===== config.mk =====
export PLATFORM = asap7
export DESIGN_NAME = cache_mem_responder_flat
export DESIGN_NICKNAME = d
export VERILOG_FILES = /design/src/rtl/cache_mem_responder_if.sv /design/src/rtl/cache_mem_responder.sv /design/src/flat_wrapper.sv
export SDC_FILE = /design/constraint.sdc
export NUM_CORES = 2
export LEC_CHECK = 0
export CAP_MARGIN = 40
export CORE_MARGIN = 1
export CORE_UTILIZATION = 59
export CORNER = WC
export DETAILED_ROUTE_END_ITERATION = 12
export DONT_BUFFER_PORTS = 1
export GPL_ROUTABILITY_DRIVEN = 1
export PLACE_DENSITY_LB_ADDON = 0.08
export SLEW_MARGIN = 20
export SYNTH_ARGS = -nofsm -noshare
export SYNTH_HDL_FRONTEND = slang
export SYNTH_SLANG_ARGS = --single-unit

===== constraint.sdc =====
# times in ps, capacitances in fF
create_clock -name clk -period 1140 [get_ports clk]
set_clock_uncertainty 10 [all_clocks]
set_input_delay 114 -clock clk [delete_from_list [all_inputs] [get_ports clk]]
set_output_delay 114 -clock clk [all_outputs]
set_load 5 [all_outputs]

===== src/rtl/cache_mem_responder_if.sv =====
// Request/response bus between the direct-mapped cache (master) and the
// memory-side responder (slave).
//
// Handshake: a request is taken on the rising edge where req_valid=1 and
// busy=0. While busy=1, req_valid is ignored and nothing is queued, so the
// master must keep the request asserted until it observes busy go high.
// Every accepted request completes with exactly one resp_valid cycle, and
// resp_data is meaningful only in that cycle and only for reads.
interface cache_mem_responder_if #(
    parameter int addr_width = 8,
    parameter int data_width = 8
);
    logic                  req_valid;
    logic                  req_rw;
    logic [addr_width-1:0] req_addr;
    logic [data_width-1:0] req_wdata;
    logic                  busy;
    logic                  resp_valid;
    logic [data_width-1:0] resp_data;
    logic [15:0]           rd_count;
    logic [15:0]           wr_count;

    modport master (
        output req_valid, req_rw, req_addr, req_wdata,
        input  busy, resp_valid, resp_data, rd_count, wr_count
    );

    modport slave (
        input  req_valid, req_rw, req_addr, req_wdata,
        output busy, resp_valid, resp_data, rd_count, wr_count
    );
endinterface


===== src/rtl/cache_mem_responder.sv =====
// Memory-side responder for the direct-mapped cache bus.
// Accepts one read (refill) or write at a time, stays busy for LATENCY
// cycles, then pulses resp_valid for one cycle (with data for reads).
// Storage is a 2**addr_width word array that is not reset.
//
// Optional feature macro: MEM_STATS_EN
//   defined   -> rd_count/wr_count count completed reads/writes and
//                saturate at 16'hFFFF
//   undefined -> rd_count/wr_count are tied to zero
//
// state_dbg exposes the FSM state (0 = IDLE, 1 = ACCESS).
module cache_mem_responder #(
    parameter int addr_width = 8,
    parameter int data_width = 8,
    parameter int LATENCY    = 4
) (
    input  logic                        clk,
    input  logic                        reset,
    cache_mem_responder_if.slave        bus,
    output logic                        state_dbg
);

    // A down-counter from LATENCY-1 to 0 needs at least one bit.
    localparam int CNT_W = (LATENCY > 1) ? $clog2(LATENCY) : 1;
    localparam int DEPTH = 1 << addr_width;

    typedef enum logic {
        IDLE   = 1'b0,
        ACCESS = 1'b1
    } state_t;

    state_t                state;
    state_t                next_state;
    logic [CNT_W-1:0]      cnt;
    logic                  accept;
    logic                  finish;

    logic                  lat_rw;
    logic [addr_width-1:0] lat_addr;
    logic [data_width-1:0] lat_wdata;

    logic                  resp_valid_q;
    logic [data_width-1:0] resp_data_q;

    logic [data_width-1:0] mem [0:DEPTH-1];

    // Reject a zero or negative latency at elaboration time.
    generate
        if (LATENCY < 1) begin : g_bad_latency
            $error("cache_mem_responder: LATENCY must be >= 1");
        end
    endgenerate

    // State register; reset aborts any request in flight.
    always_ff @(posedge clk) begin
        if (reset) begin
            state <= IDLE;
        end else begin
            state <= next_state;
        end
    end

    // Next-state logic: IDLE waits for a request, ACCESS waits for cnt==0.
    always_comb begin
        next_state = state;
        case (state)
            IDLE:    if (bus.req_valid) next_state = ACCESS;
            ACCESS:  if (cnt == '0)     next_state = IDLE;
            default: next_state = IDLE;
        endcase
    end

    // Output decode: accept strobe in IDLE, completion strobe in ACCESS.
    always_comb begin
        accept = 1'b0;
        finish = 1'b0;
        case (state)
            IDLE:    accept = bus.req_valid;
            ACCESS:  finish = (cnt == '0);
            default: begin
                accept = 1'b0;
                finish = 1'b0;
            end
        endcase
    end

    // Request latch and latency counter; req_* is sampled only on accept.
    always_ff @(posedge clk) begin
        if (reset) begin
            cnt       <= '0;
            lat_rw    <= 1'b0;
            lat_addr  <= '0;
            lat_wdata <= '0;
        end else if (accept) begin
            cnt       <= CNT_W'(LATENCY - 1);
            lat_rw    <= bus.req_rw;
            lat_addr  <= bus.req_addr;
            lat_wdata <= bus.req_wdata;
        end else if (state == ACCESS && cnt != '0) begin
            cnt <= cnt - CNT_W'(1);
        end
    end

    // Response registers: one-cycle pulse; data updates on reads only.
    always_ff @(posedge clk) begin
        if (reset) begin
            resp_valid_q <= 1'b0;
            resp_data_q  <= '0;
        end else begin
            resp_valid_q <= finish;
            if (finish && lat_rw) begin
                resp_data_q <= mem[lat_addr];
            end
        end
    end

    // Array write at completion; a reset in the same cycle drops the write.
    always_ff @(posedge clk) begin
        if (!reset && finish && !lat_rw) begin
            mem[lat_addr] <= lat_wdata;
        end
    end

`ifdef MEM_STATS_EN
    logic [15:0] rd_cnt_q;
    logic [15:0] wr_cnt_q;

    // Completion counters, bumped alongside resp_valid and held at 16'hFFFF.
    always_ff @(posedge clk) begin
        if (reset) begin
            rd_cnt_q <= '0;
            wr_cnt_q <= '0;
        end else if (finish) begin
            if (lat_rw && rd_cnt_q != 16'hFFFF) begin
                rd_cnt_q <= rd_cnt_q + 16'd1;
            end
            if (!lat_rw && wr_cnt_q != 16'hFFFF) begin
                wr_cnt_q <= wr_cnt_q + 16'd1;
            end
        end
    end

    assign bus.rd_count = rd_cnt_q;
    assign bus.wr_count = wr_cnt_q;
`else
    assign bus.rd_count = 16'h0000;
    assign bus.wr_count = 16'h0000;
`endif

    // busy is the ACCESS state itself, which is already a register.
    assign bus.busy       = (state == ACCESS);
    assign bus.resp_valid = resp_valid_q;
    assign bus.resp_data  = resp_data_q;
    assign state_dbg      = state;

endmodule


===== src/flat_wrapper.sv =====
// flat-port wrapper written by rule: the top's interface ports become plain ports
module cache_mem_responder_flat 
#(
    parameter int addr_width = 8,
    parameter int data_width = 8,
    parameter int LATENCY    = 4
)
  (clk, reset, state_dbg, bus_req_valid, bus_req_rw, bus_req_addr, bus_req_wdata, bus_busy, bus_resp_valid, bus_resp_data, bus_rd_count, bus_wr_count);
  cache_mem_responder_if #(.addr_width(addr_width), .data_width(data_width)) bus_i ();
  input  logic clk;
  input  logic reset;
  output logic state_dbg;
  input wire logic [$bits(bus_i.req_valid)-1:0] bus_req_valid;
  input wire logic [$bits(bus_i.req_rw)-1:0] bus_req_rw;
  input wire logic [$bits(bus_i.req_addr)-1:0] bus_req_addr;
  input wire logic [$bits(bus_i.req_wdata)-1:0] bus_req_wdata;
  output wire logic [$bits(bus_i.busy)-1:0] bus_busy;
  output wire logic [$bits(bus_i.resp_valid)-1:0] bus_resp_valid;
  output wire logic [$bits(bus_i.resp_data)-1:0] bus_resp_data;
  output wire logic [$bits(bus_i.rd_count)-1:0] bus_rd_count;
  output wire logic [$bits(bus_i.wr_count)-1:0] bus_wr_count;
  assign bus_i.req_valid = bus_req_valid;
  assign bus_i.req_rw = bus_req_rw;
  assign bus_i.req_addr = bus_req_addr;
  assign bus_i.req_wdata = bus_req_wdata;
  assign bus_busy = bus_i.busy;
  assign bus_resp_valid = bus_i.resp_valid;
  assign bus_resp_data = bus_i.resp_data;
  assign bus_rd_count = bus_i.rd_count;
  assign bus_wr_count = bus_i.wr_count;
  cache_mem_responder #(.addr_width(addr_width), .data_width(data_width), .LATENCY(LATENCY)) u_core (.clk(clk), .reset(reset), .bus(bus_i), .state_dbg(state_dbg));
endmodule

===== asap7_excerpts/config.mk =====
# Excerpt of asap7/config.mk
# A value set with ?= is a default, which the design's own settings replace.
export DONT_USE_CELLS          = *x1p*_ASAP7* *xp*_ASAP7*
export DONT_USE_CELLS          += SDF* ICG*
export IO_PLACER_H             ?= M4
export IO_PLACER_V             ?= M5
export MIN_ROUTING_LAYER       ?= M2
export MIN_CLK_ROUTING_LAYER   ?= M4
export MAX_ROUTING_LAYER       ?= M7

===== asap7_excerpts/tech.lef =====
# Excerpt of asap7/lef/asap7_tech_1x_201209.lef
LAYER M2
  TYPE ROUTING ;
  DIRECTION HORIZONTAL ;
  WIDTH 0.018 ;
  PITCH 0.045 0.036 ;
END M2
LAYER M3
  TYPE ROUTING ;
  DIRECTION VERTICAL ;
  PITCH 0.036 ;
  WIDTH 0.018 ;
END M3
LAYER M4
  TYPE ROUTING ;
  DIRECTION HORIZONTAL ;
  PITCH 0.048 ;
  WIDTH 0.024 ;
END M4
LAYER M5
  TYPE ROUTING ;
  DIRECTION VERTICAL ;
  PITCH 0.048 ;
  WIDTH 0.024 ;
END M5
LAYER M6
  TYPE ROUTING ;
  DIRECTION HORIZONTAL ;
  PITCH 0.064 ;
  WIDTH 0.032 ;
END M6
LAYER M7
  TYPE ROUTING ;
  DIRECTION VERTICAL ;
  PITCH 0.064 ;
  WIDTH 0.032 ;
  TYPE ROUTING ;
  DIRECTION VERTICAL ;
END M7
# Excerpt of asap7/lef/asap7sc7p5t_28_R_1x_220121a.lef
SITE asap7sc7p5t
  CLASS CORE ;
  SIZE 0.054 BY 0.270 ;
END asap7sc7p5t

===== asap7_excerpts/setRC.tcl =====
# Excerpt of asap7/setRC.tcl
# kohm/um and fF/um, for estimates until the routed wires are extracted.
set_layer_rc -layer M2 -resistance 4.62311E-02 -capacitance 1.84542E-01
set_layer_rc -layer M3 -resistance 3.63251E-02 -capacitance 1.53955E-01
set_layer_rc -layer M4 -resistance 2.03083E-02 -capacitance 1.89434E-01
set_layer_rc -layer M5 -resistance 1.93005E-02 -capacitance 1.71593E-01
set_layer_rc -layer M6 -resistance 1.18619E-02 -capacitance 1.76146E-01
set_layer_rc -layer M7 -resistance 1.25311E-02 -capacitance 1.47030E-01
set_wire_rc -signal -resistance 3.23151E-02 -capacitance 1.73323E-01
set_wire_rc -clock -resistance 5.13971E-02 -capacitance 1.44549E-01

===== asap7_excerpts/cells.lib =====
/* An excerpt, not the whole library; the values are those that the flow read. It holds, for a
   selection of cell families, the type with the most total area after synthesis. It also covers
   part of the worst setup path after synthesis. Some of that path's arcs have their delay table,
   with only the index points near the path's slews and loads. Units and nominal conditions, the
   same in each file, are given once. Everything else is left out. */
/* asap7/lib/NLDM/asap7sc7p5t_AO_RVT_SS_nldm_211120.lib.gz */
library (asap7sc7p5t_AO_RVT_SS_nldm_211120) {
  delay_model : table_lookup;
  capacitive_load_unit (1,ff);
  leakage_power_unit : "1pW";
  time_unit : "1ps";
  voltage_unit : "1V";
  nom_temperature : 100;
  nom_voltage : 0.63;
  operating_conditions (PVT_0P63V_100C) {
    process : 1;
    temperature : 100;
    voltage : 0.63;
  }
  lu_table_template (delay_template_7x7_x1) {
    variable_1 : input_net_transition;
    variable_2 : total_output_net_capacitance;
  }
  cell (AO21x1_ASAP7_75t_R) {
    area : 0.08748;
    pin (Y) {
      direction : output;
      function : "(A1 * A2) + (B)";
      max_capacitance : 46.08;
      timing () {
        related_pin : "A2";
        timing_sense : positive_unate;
        timing_type : combinational;
        cell_rise (delay_template_7x7_x1) {
          index_1 ("10, 20");
          index_2 ("0.72, 1.44, 2.88");
          values ( \
            "25.9485, 31.1672, 40.7861", \
            "29.2245, 34.4322, 44.0687" \
          );
        }
      }
    }
    pin (A1) {
      direction : input;
      capacitance : 0.514506;
    }
    pin (A2) {
      direction : input;
      capacitance : 0.528252;
    }
    pin (B) {
      direction : input;
      capacitance : 0.529141;
    }
  }
  cell (AOI21x1_ASAP7_75t_R) {
    area : 0.11664;
    leakage_power () {
      value : 1808.77;
    }
    pin (Y) {
      direction : output;
      function : "(!A1 * !B) + (!A2 * !B)";
      max_capacitance : 23.04;
    }
    pin (A1) {
      direction : input;
      capacitance : 1.02945;
    }
    pin (A2) {
      direction : input;
      capacitance : 0.885352;
    }
    pin (B) {
      direction : input;
      capacitance : 1.06635;
    }
  }
}
/* asap7/lib/NLDM/asap7sc7p5t_INVBUF_RVT_SS_nldm_220122.lib.gz */
library (asap7sc7p5t_INVBUF_RVT_SS_nldm_211120) {
  lu_table_template (delay_template_7x7_x1) {
    variable_1 : input_net_transition;
    variable_2 : total_output_net_capacitance;
  }
  cell (BUFx2_ASAP7_75t_R) {
    area : 0.0729;
    pin (Y) {
      direction : output;
      function : "A";
      max_capacitance : 92.16;
      timing () {
        related_pin : "A";
        timing_sense : positive_unate;
        timing_type : combinational;
        cell_rise (delay_template_7x7_x1) {
          index_1 ("40, 80, 160");
          index_2 ("1.44, 2.88, 5.76, 11.52");
          values ( \
            "36.702, 41.9959, 51.6744, 70.2806", \
            "46.8935, 52.3365, 62.1418, 80.8792", \
            "60.9308, 66.7068, 76.5867, 95.437" \
          );
        }
      }
    }
    pin (A) {
      direction : input;
      capacitance : 0.5065;
    }
  }
}
/* asap7/lib/NLDM/asap7sc7p5t_OA_RVT_SS_nldm_211120.lib.gz */
library (asap7sc7p5t_OA_RVT_SS_nldm_211120) {
  lu_table_template (delay_template_7x7_x1) {
    variable_1 : input_net_transition;
    variable_2 : total_output_net_capacitance;
  }
  cell (OA31x2_ASAP7_75t_R) {
    area : 0.2187;
    pin (Y) {
      direction : output;
      function : "(A1 * B1) + (A2 * B1) + (A3 * B1)";
      max_capacitance : 92.16;
      timing () {
        related_pin : "A3";
        timing_sense : positive_unate;
        timing_type : combinational;
        cell_rise (delay_template_7x7_x1) {
          index_1 ("20, 40");
          index_2 ("1.44, 2.88");
          values ( \
            "40.6946, 46.8246", \
            "47.346, 53.4093" \
          );
        }
      }
    }
    pin (A1) {
      direction : input;
      capacitance : 0.82115;
    }
    pin (A2) {
      direction : input;
      capacitance : 0.825409;
    }
    pin (A3) {
      direction : input;
      capacitance : 1.00409;
    }
    pin (B1) {
      direction : input;
      capacitance : 0.466158;
    }
  }
}
/* asap7/lib/NLDM/asap7sc7p5t_SEQ_RVT_SS_nldm_220123.lib */
library (asap7sc7p5t_SEQ_RVT_SS_nldm_220123) {
  lu_table_template (delay_template_7x7) {
    variable_1 : input_net_transition;
    variable_2 : total_output_net_capacitance;
  }
  cell (DFFHQNx1_ASAP7_75t_R) {
    area : 0.2916;
    leakage_power () {
      value : 3148.24;
    }
    pin (QN) {
      direction : output;
      function : "IQN";
      max_capacitance : 46.08;
      timing () {
        related_pin : "CLK";
        timing_sense : non_unate;
        timing_type : rising_edge;
        cell_fall (delay_template_7x7) {
          index_1 ("5, 10");
          index_2 ("2.88, 5.76");
          values ( \
            "90.3294, 109.369", \
            "92.1511, 111.196" \
          );
        }
      }
    }
    pin (CLK) {
      direction : input;
      capacitance : 0.446638;
    }
    pin (D) {
      direction : input;
      capacitance : 0.524726;
    }
    ff (IQN,IQNN) {
      clocked_on : "CLK";
      next_state : "!D";
    }
  }
}
/* asap7/lib/NLDM/asap7sc7p5t_SIMPLE_RVT_SS_nldm_211120.lib.gz */
library (asap7sc7p5t_SIMPLE_RVT_SS_nldm_211120) {
  lu_table_template (delay_template_7x7_x1) {
    variable_1 : input_net_transition;
    variable_2 : total_output_net_capacitance;
  }
  cell (AND3x1_ASAP7_75t_R) {
    area : 0.08748;
    leakage_power () {
      value : 1507.8;
    }
    pin (Y) {
      direction : output;
      function : "(A * B * C)";
      max_capacitance : 46.08;
    }
    pin (A) {
      direction : input;
      capacitance : 0.548668;
    }
    pin (B) {
      direction : input;
      capacitance : 0.511133;
    }
    pin (C) {
      direction : input;
      capacitance : 0.510343;
    }
  }
  cell (AND4x1_ASAP7_75t_R) {
    area : 0.10206;
    pin (Y) {
      direction : output;
      function : "(A * B * C * D)";
      max_capacitance : 46.08;
      timing () {
        related_pin : "C";
        timing_sense : positive_unate;
        timing_type : combinational;
        cell_rise (delay_template_7x7_x1) {
          index_1 ("10, 20, 40");
          index_2 ("0.72, 1.44, 2.88");
          values ( \
            "43.8731, 50.4085, 61.403", \
            "45.9436, 52.4657, 63.4462", \
            "49.8562, 56.3401, 67.2773" \
          );
        }
      }
    }
    pin (A) {
      direction : input;
      capacitance : 0.553061;
    }
    pin (B) {
      direction : input;
      capacitance : 0.510941;
    }
    pin (C) {
      direction : input;
      capacitance : 0.507309;
    }
    pin (D) {
      direction : input;
      capacitance : 0.526481;
    }
  }
  cell (NAND2x1_ASAP7_75t_R) {
    area : 0.08748;
    leakage_power () {
      value : 1019.9;
    }
    pin (Y) {
      direction : output;
      function : "(!A) + (!B)";
      max_capacitance : 46.08;
      timing () {
        related_pin : "A";
        timing_sense : negative_unate;
        timing_type : combinational;
        cell_rise (delay_template_7x7_x1) {
          index_1 ("20, 40");
          index_2 ("1.44, 2.88");
          values ( \
            "25.1208, 34.5319", \
            "32.5429, 42.1174" \
          );
        }
      }
    }
    pin (A) {
      direction : input;
      capacitance : 0.924899;
    }
    pin (B) {
      direction : input;
      capacitance : 0.924444;
    }
  }
}

# [Cells and area after synthesis, for the excerpt's cell types]
[synth_cell_usage] cell="DFFHQNx1" count=2077 total_area_um2=605.653
[synth_cell_usage] cell="AOI21x1" count=1824 total_area_um2=212.751
[synth_cell_usage] cell="AND3x1" count=1628 total_area_um2=142.417
[synth_cell_usage] cell="NAND2x1" count=1400 total_area_um2=122.472
[synth_cell_usage] cell="BUFx2" count=1097 total_area_um2=79.971
[synth_cell_usage] cell="AO21x1" count=100 total_area_um2=8.748
[synth_cell_usage] cell="AND4x1" count=44 total_area_um2=4.491
[synth_cell_usage] cell="OA31x2" count=8 total_area_um2=1.750
[synth_cell_usage] cell="types not in the excerpt (24)" count=3168 total_area_um2=286.205
[synth_cell_usage] cell="total" count=11346 total_area_um2=1464.459

# [Worst setup path after synthesis, arc by arc]
# OpenSTA, ideal clock, no wires.
[synth_launch] kind="reg2reg" launch_clock_arrival_ps=0.0
[synth_arcs] cell="DFFHQNx1" pins="CLK to QN" edges="rise to fall" in_slew_ps=0.0 output_load_fF=3.91 cell_delay_ps=95.3
[synth_arcs] cell="BUFx2" pins="A to Y" edges="fall to fall" in_slew_ps=64.5 output_load_fF=6.32 cell_delay_ps=61.1
[synth_arcs] cell="NAND2x1" pins="A to Y" edges="fall to rise" in_slew_ps=39.4 output_load_fF=2.53 cell_delay_ps=39.6
[synth_arcs] cell="BUFx2" pins="A to Y" edges="rise to rise" in_slew_ps=50.4 output_load_fF=5.05 cell_delay_ps=52.0
[synth_arcs] cell="BUFx2" pins="A to Y" edges="rise to rise" in_slew_ps=42.0 output_load_fF=5.43 cell_delay_ps=51.1
[synth_arcs] cell="OA33x2" pins="B3 to Y" edges="rise to rise" in_slew_ps=44.3 output_load_fF=0.53 cell_delay_ps=43.5
[synth_arcs] cell="AO21x1" pins="A2 to Y" edges="rise to rise" in_slew_ps=14.6 output_load_fF=0.51 cell_delay_ps=25.9
[synth_arcs] cell="AND4x1" pins="C to Y" edges="rise to rise" in_slew_ps=14.5 output_load_fF=0.37 cell_delay_ps=41.6
[synth_arcs] cell="AO22x1" pins="B1 to Y" edges="rise to rise" in_slew_ps=18.2 output_load_fF=1.00 cell_delay_ps=35.2
[synth_arcs] cell="OA31x2" pins="A3 to Y" edges="rise to rise" in_slew_ps=23.9 output_load_fF=0.52 cell_delay_ps=38.1
[synth_capture] arrival_time_ps=483.4 required_ps=1101.2 path_slack_ps=617.9

==> summary.md <==
| Metric | Value |
|---|---|
| HP Start | bus_req_addr[0] |
| Type of element capturing the critical path | flop |
| Clock transition at the register clock pins on the worst setup and hold paths after CTS | 22 ps |
| Starting density of the core | 0.592 |
| Cell chosen for the clock root | BUFx16f_ASAP7_75t_R |
| Min Clock Period, post-route | approximately 890 ps |
| Pwr dens | roughly 2600 nW/um^2 |
| Launch point of the worst reg-to-reg path | u_core.lat_addr[1]$_SDFFE_PP0P_ |
| Number of buffers inserted to repair setup after CTS | 0 |
| Final layout net count | roughly 11000 |
| Simple logic cell fraction of the synthesized area | 0.215 |
| HPWL Detailed | about 24000 um |
| Slew HR | 0.141 |
| TritonCTS clock tree | done |
| Netlist Area Pre-Place | 1460 sq um |
| Worst EP required | approximately 1300 ps |
| Clock sink total | 2077 |
| Full die area | about 2700 sq um |
| Placeable core area | 2470 sq um |
| Static leakage | 19100 nW |
| Arrival time at the worst endpoint | a little over 1000 ps |
| Total length of routed M4 wires | around 5000 um |
| Site Rows | approximately 180 |
| Overall global routing resource usage | 0.161 |
| WHS Endpoint | u_core.lat_addr[0]$_SDFFE_PP0P_ |
| Portion of the post-synthesis area used by sequential elements | 0.414 |
| Height of the chip | between 50 and 60 um |
| Layout overhead on the synthesized area | 1.39% |
| Area fraction in compound gates after synthesis | 0.277 |
| Routed via count divided by cell count | around 9.2 |
| Count of cell types in the netlist | 32 |
| FF+latch count, synth | ~2100 |
| FF-to-FF setup slack | roughly 250 ps |
| Clock Latency Late Sink | roughly 150 ps |
| Number of buffers inserted by port buffering | 0 |
| Post-route setup slack | 246 ps |
| Main combinational cell family by area after synthesis | compound AO/OA/AOI/OAI gates |
| Placer congestion estimate | about 0.6 |
| Final hold violation count | 0 |
| Adder and majority gate portion of the synthesized area | 0 |
| Share of the synthesized netlist area taken by xor and xnor gates | 0 |
| Post-cts resize count | 0 |
| Cell count after synthesis | ~11000 |
| First-pass DRT Iterations | 5 |
| Final-report setup violation count | 0 |
| Final antenna-violating net count | 0 |
| Total vias in the final route | about 100k |
| Worst Setup Slack post-DPL | slightly below 300 ps |
| Unrepaired setup endpoints after global routing | no |
| Global-route wire length before repair | 54200 um |
| Io pins | 63 |
| Maximum fanout along the worst path | between 80 and 90 |
| Number of antenna cells inserted | 0 |
| Hold Path Class | in -> reg |
| Mean area per synthesized cell | 0.129 sq um |
| Overall Power | 0.00385 W |
| H-tree level count | 3 |
| Die outline width | 51.8 um |
| Achievable Freq | between 1 and 1.5 GHz |
| Routed length per placed instance | 3.34 um |
| Part of the cycle the worst path needs | 0.784 |
| Vias in the first global route | roughly 90000 |
| Reg-to-reg critical path endpoint | u_core.bus.resp_data[2]$_SDFFE_PP0P_ |
| Least-Margin Pin Slew | roughly 270 ps |
| Critical path launch point type | flop |
| Max capacitance violation total | 0 |
| Total number of yosys warnings | 1 |
| Hold Path Stages | 2 |
| Setup TNS | 0 ps |
| GRT Residual Overflow | 0 |
| Reg2reg path depth | 9 |
| Cts bufs inserted | around 120 |
| Sum of routed wire length over all layers | around 37000 um |
| Fin. max-slew vios | 0 |
| Pin count of the biggest net entering global routing | about 130 |
| Maximum count of clock buffers along a single path | 3 |
| Fraction of final layout cells with drive strength greater than 1 | 0.224 |
| IR drop worst, VDD | about 2.1 mV |
| Length of routed wiring on M2 | between 10000 and 15000 um |
| Type of the worst setup path | reg -> reg |
| DRC violation total after the first TritonRoute iteration | approximately 3200 |
| Post-route DRC | 0 |
| Status | finished clean |
| Total length of routed M3 wires | between 15000 and 20000 um |
## power breakdown
group | internal [W] | switching, W | total [W]
Clock | 0.000983 | 0.000620 | 0.00160
Sequential | 0.00176 | 0.0000366 | 0.00180
Combinational | 0.000172 | 0.000258 | 0.000441
Total | 0.00291 | 0.000915 | 0.00385
## cell usage in the layout (no fill, tap or decap), types with 19 or more instances in the layout
cell,count
OAI21x1_ASAP7_75t_R,45
OR3x1_ASAP7_75t_R,93
BUFx5_ASAP7_75t_R,50
TIELOx1_ASAP7_75t_R,32
AND3x1_ASAP7_75t_R,1628
BUFx6f_ASAP7_75t_R,56
BUFx3_ASAP7_75t_R,49
INVx3_ASAP7_75t_R,22
INVx1_ASAP7_75t_R,971
OA33x2_ASAP7_75t_R,220
AO21x1_ASAP7_75t_R,100
OA211x2_ASAP7_75t_R,966
BUFx4f_ASAP7_75t_R,29
DFFHQNx1_ASAP7_75t_R,2067
BUFx2_ASAP7_75t_R,133
OA21x2_ASAP7_75t_R,262
BUFx10_ASAP7_75t_R,23
AND2x2_ASAP7_75t_R,306
AND4x1_ASAP7_75t_R,44
OR2x2_ASAP7_75t_R,88
NAND2x1_ASAP7_75t_R,1400
BUFx16f_ASAP7_75t_R,19
AOI21x1_ASAP7_75t_R,1824
BUFx24_ASAP7_75t_R,124
## Yosys cell counts (all sizes together)
cell type,n,share of area
AO33,3,0.00030
AOI21,1824,0.15
OR5,4,0.00032
OA31,8,0.0012
INV,975,0.029
BUF,1235,0.065
TIELO,1,0.000030
OA211,966,0.077
NAND2,1400,0.084
AO21,100,0.0060
AND3,1628,0.097
AND2,308,0.018
OA21,262,0.018
OA33,220,0.022
OR3,93,0.0056
AO211,1,0.00016
AND4,44,0.0031
NOR2,15,0.00090
AO32,11,0.00088
DFFHQN,2077,0.41
OAI21,45,0.0036
AO22,8,0.00072
AO221,13,0.0013
OR4,15,0.0010
OR2,88,0.0053
AO222,2,0.00024
## layer usage
| layer | vias up | track usage | share of wire |
|---|---|---|---|
| M3 | 7365 | 0.324 | 0.48 |
| M2 | 57545 | 0.398 | 0.36 |
| M1 | 37350 | - | - |
| M7 | - | 0 | 0 |
| M6 | 0 | 0 | 0.00040 |
| M5 | 14 | 0.0196 | 0.016 |
| M4 | 470 | 0.0452 | 0.14 |
## per-stage QoR
step / util / instance area [sq um] / hold slack [ps] / cells
2_1_floorplan: - / 1470 / 63.5 / 11377
3_3_place_gp: 0.569 / 1410 / 65.2 / 10833
3_5_place_dp: 0.570 / 1410 / 66.2 / 10844
4_1_cts: 0.598 / 1480 / 1.15 / 11097
5_1_grt: 0.600 / 1480 / 8.96 / 11125
6_report: 0.600 / 1480 / 21.0 / 11125
## layout make-up
class	instances	area, sq um
Clock buffer	181	63.2
Clock inverter	36	3.21
Fill cell	12421	989
Inverter	975	42.8
Multi-Input combinational cell	7058	721
Sequential cell	2077	606
Tap cell	461	13.4
Tie cell	32	1.40
Timing Repair Buffer	305	34.0
## worst max path at each step
stage | end | from | slack [ps] | cells after the start
global route | u_core.bus.resp_data[2]$_SDFFE_PP0P_ | u_core.lat_addr[1]$_SDFFE_PP0P_ | 249 | 9
detailed placement | u_core.bus.resp_data[7]$_SDFFE_PP0P_ | u_core.lat_addr[1]$_SDFFE_PP0P_ | 293 | 8
floorplan | u_core.bus.resp_data[5]$_SDFFE_PP0P_ | u_core.lat_addr[2]$_SDFFE_PP0P_ | 618 | 9
CTS | u_core.bus.resp_data[7]$_SDFFE_PP0P_ | u_core.lat_addr[1]$_SDFFE_PP0P_ | 279 | 9
finish | u_core.bus.resp_data[2]$_SDFFE_PP0P_ | u_core.lat_addr[1]$_SDFFE_PP0P_ | 246 | 9
global placement | u_core.bus.resp_data[7]$_SDFFE_PP0P_ | u_core.lat_addr[1]$_SDFFE_PP0P_ | 290 | 8
## worst max-delay path, cell delays in order, from the launching register on
cell and delay, ps:
DFFHQNx3_ASAP7_75t_R 163, BUFx6f_ASAP7_75t_R 86, BUFx5_ASAP7_75t_R 162, NAND2x1_ASAP7_75t_R 30, OA211x2_ASAP7_75t_R 65, OA33x2_ASAP7_75t_R 63, AO21x1_ASAP7_75t_R 61, AND4x1_ASAP7_75t_R 40
AO22x1_ASAP7_75t_R 55, OA31x2_ASAP7_75t_R 44
## cells by family after synthesis
group,after synthesis
AOI/OAI and AO/OA,3463
and+or+nand+nor,3595
other,1
DFF,2077
buffers and inverters,2210
## what timing repair did
item                                    4_1_cts  5_1_grt
endpoints found under the setup margin        0        0
hold buffers                                 36        0
hold endpoints to repair                     28        0
## state kept, by name, summed over array words and instances (netlist names)
name,cells
u_core.mem,2048
u_core.bus.resp_data,8
u_core.lat_addr,8
u_core.lat_wdata,8
u_core.cnt,2
u_core.bus.busy,1
u_core.bus.resp_valid,1
u_core.lat_rw,1
No activity file was read; power rests on OpenSTA's default activity.
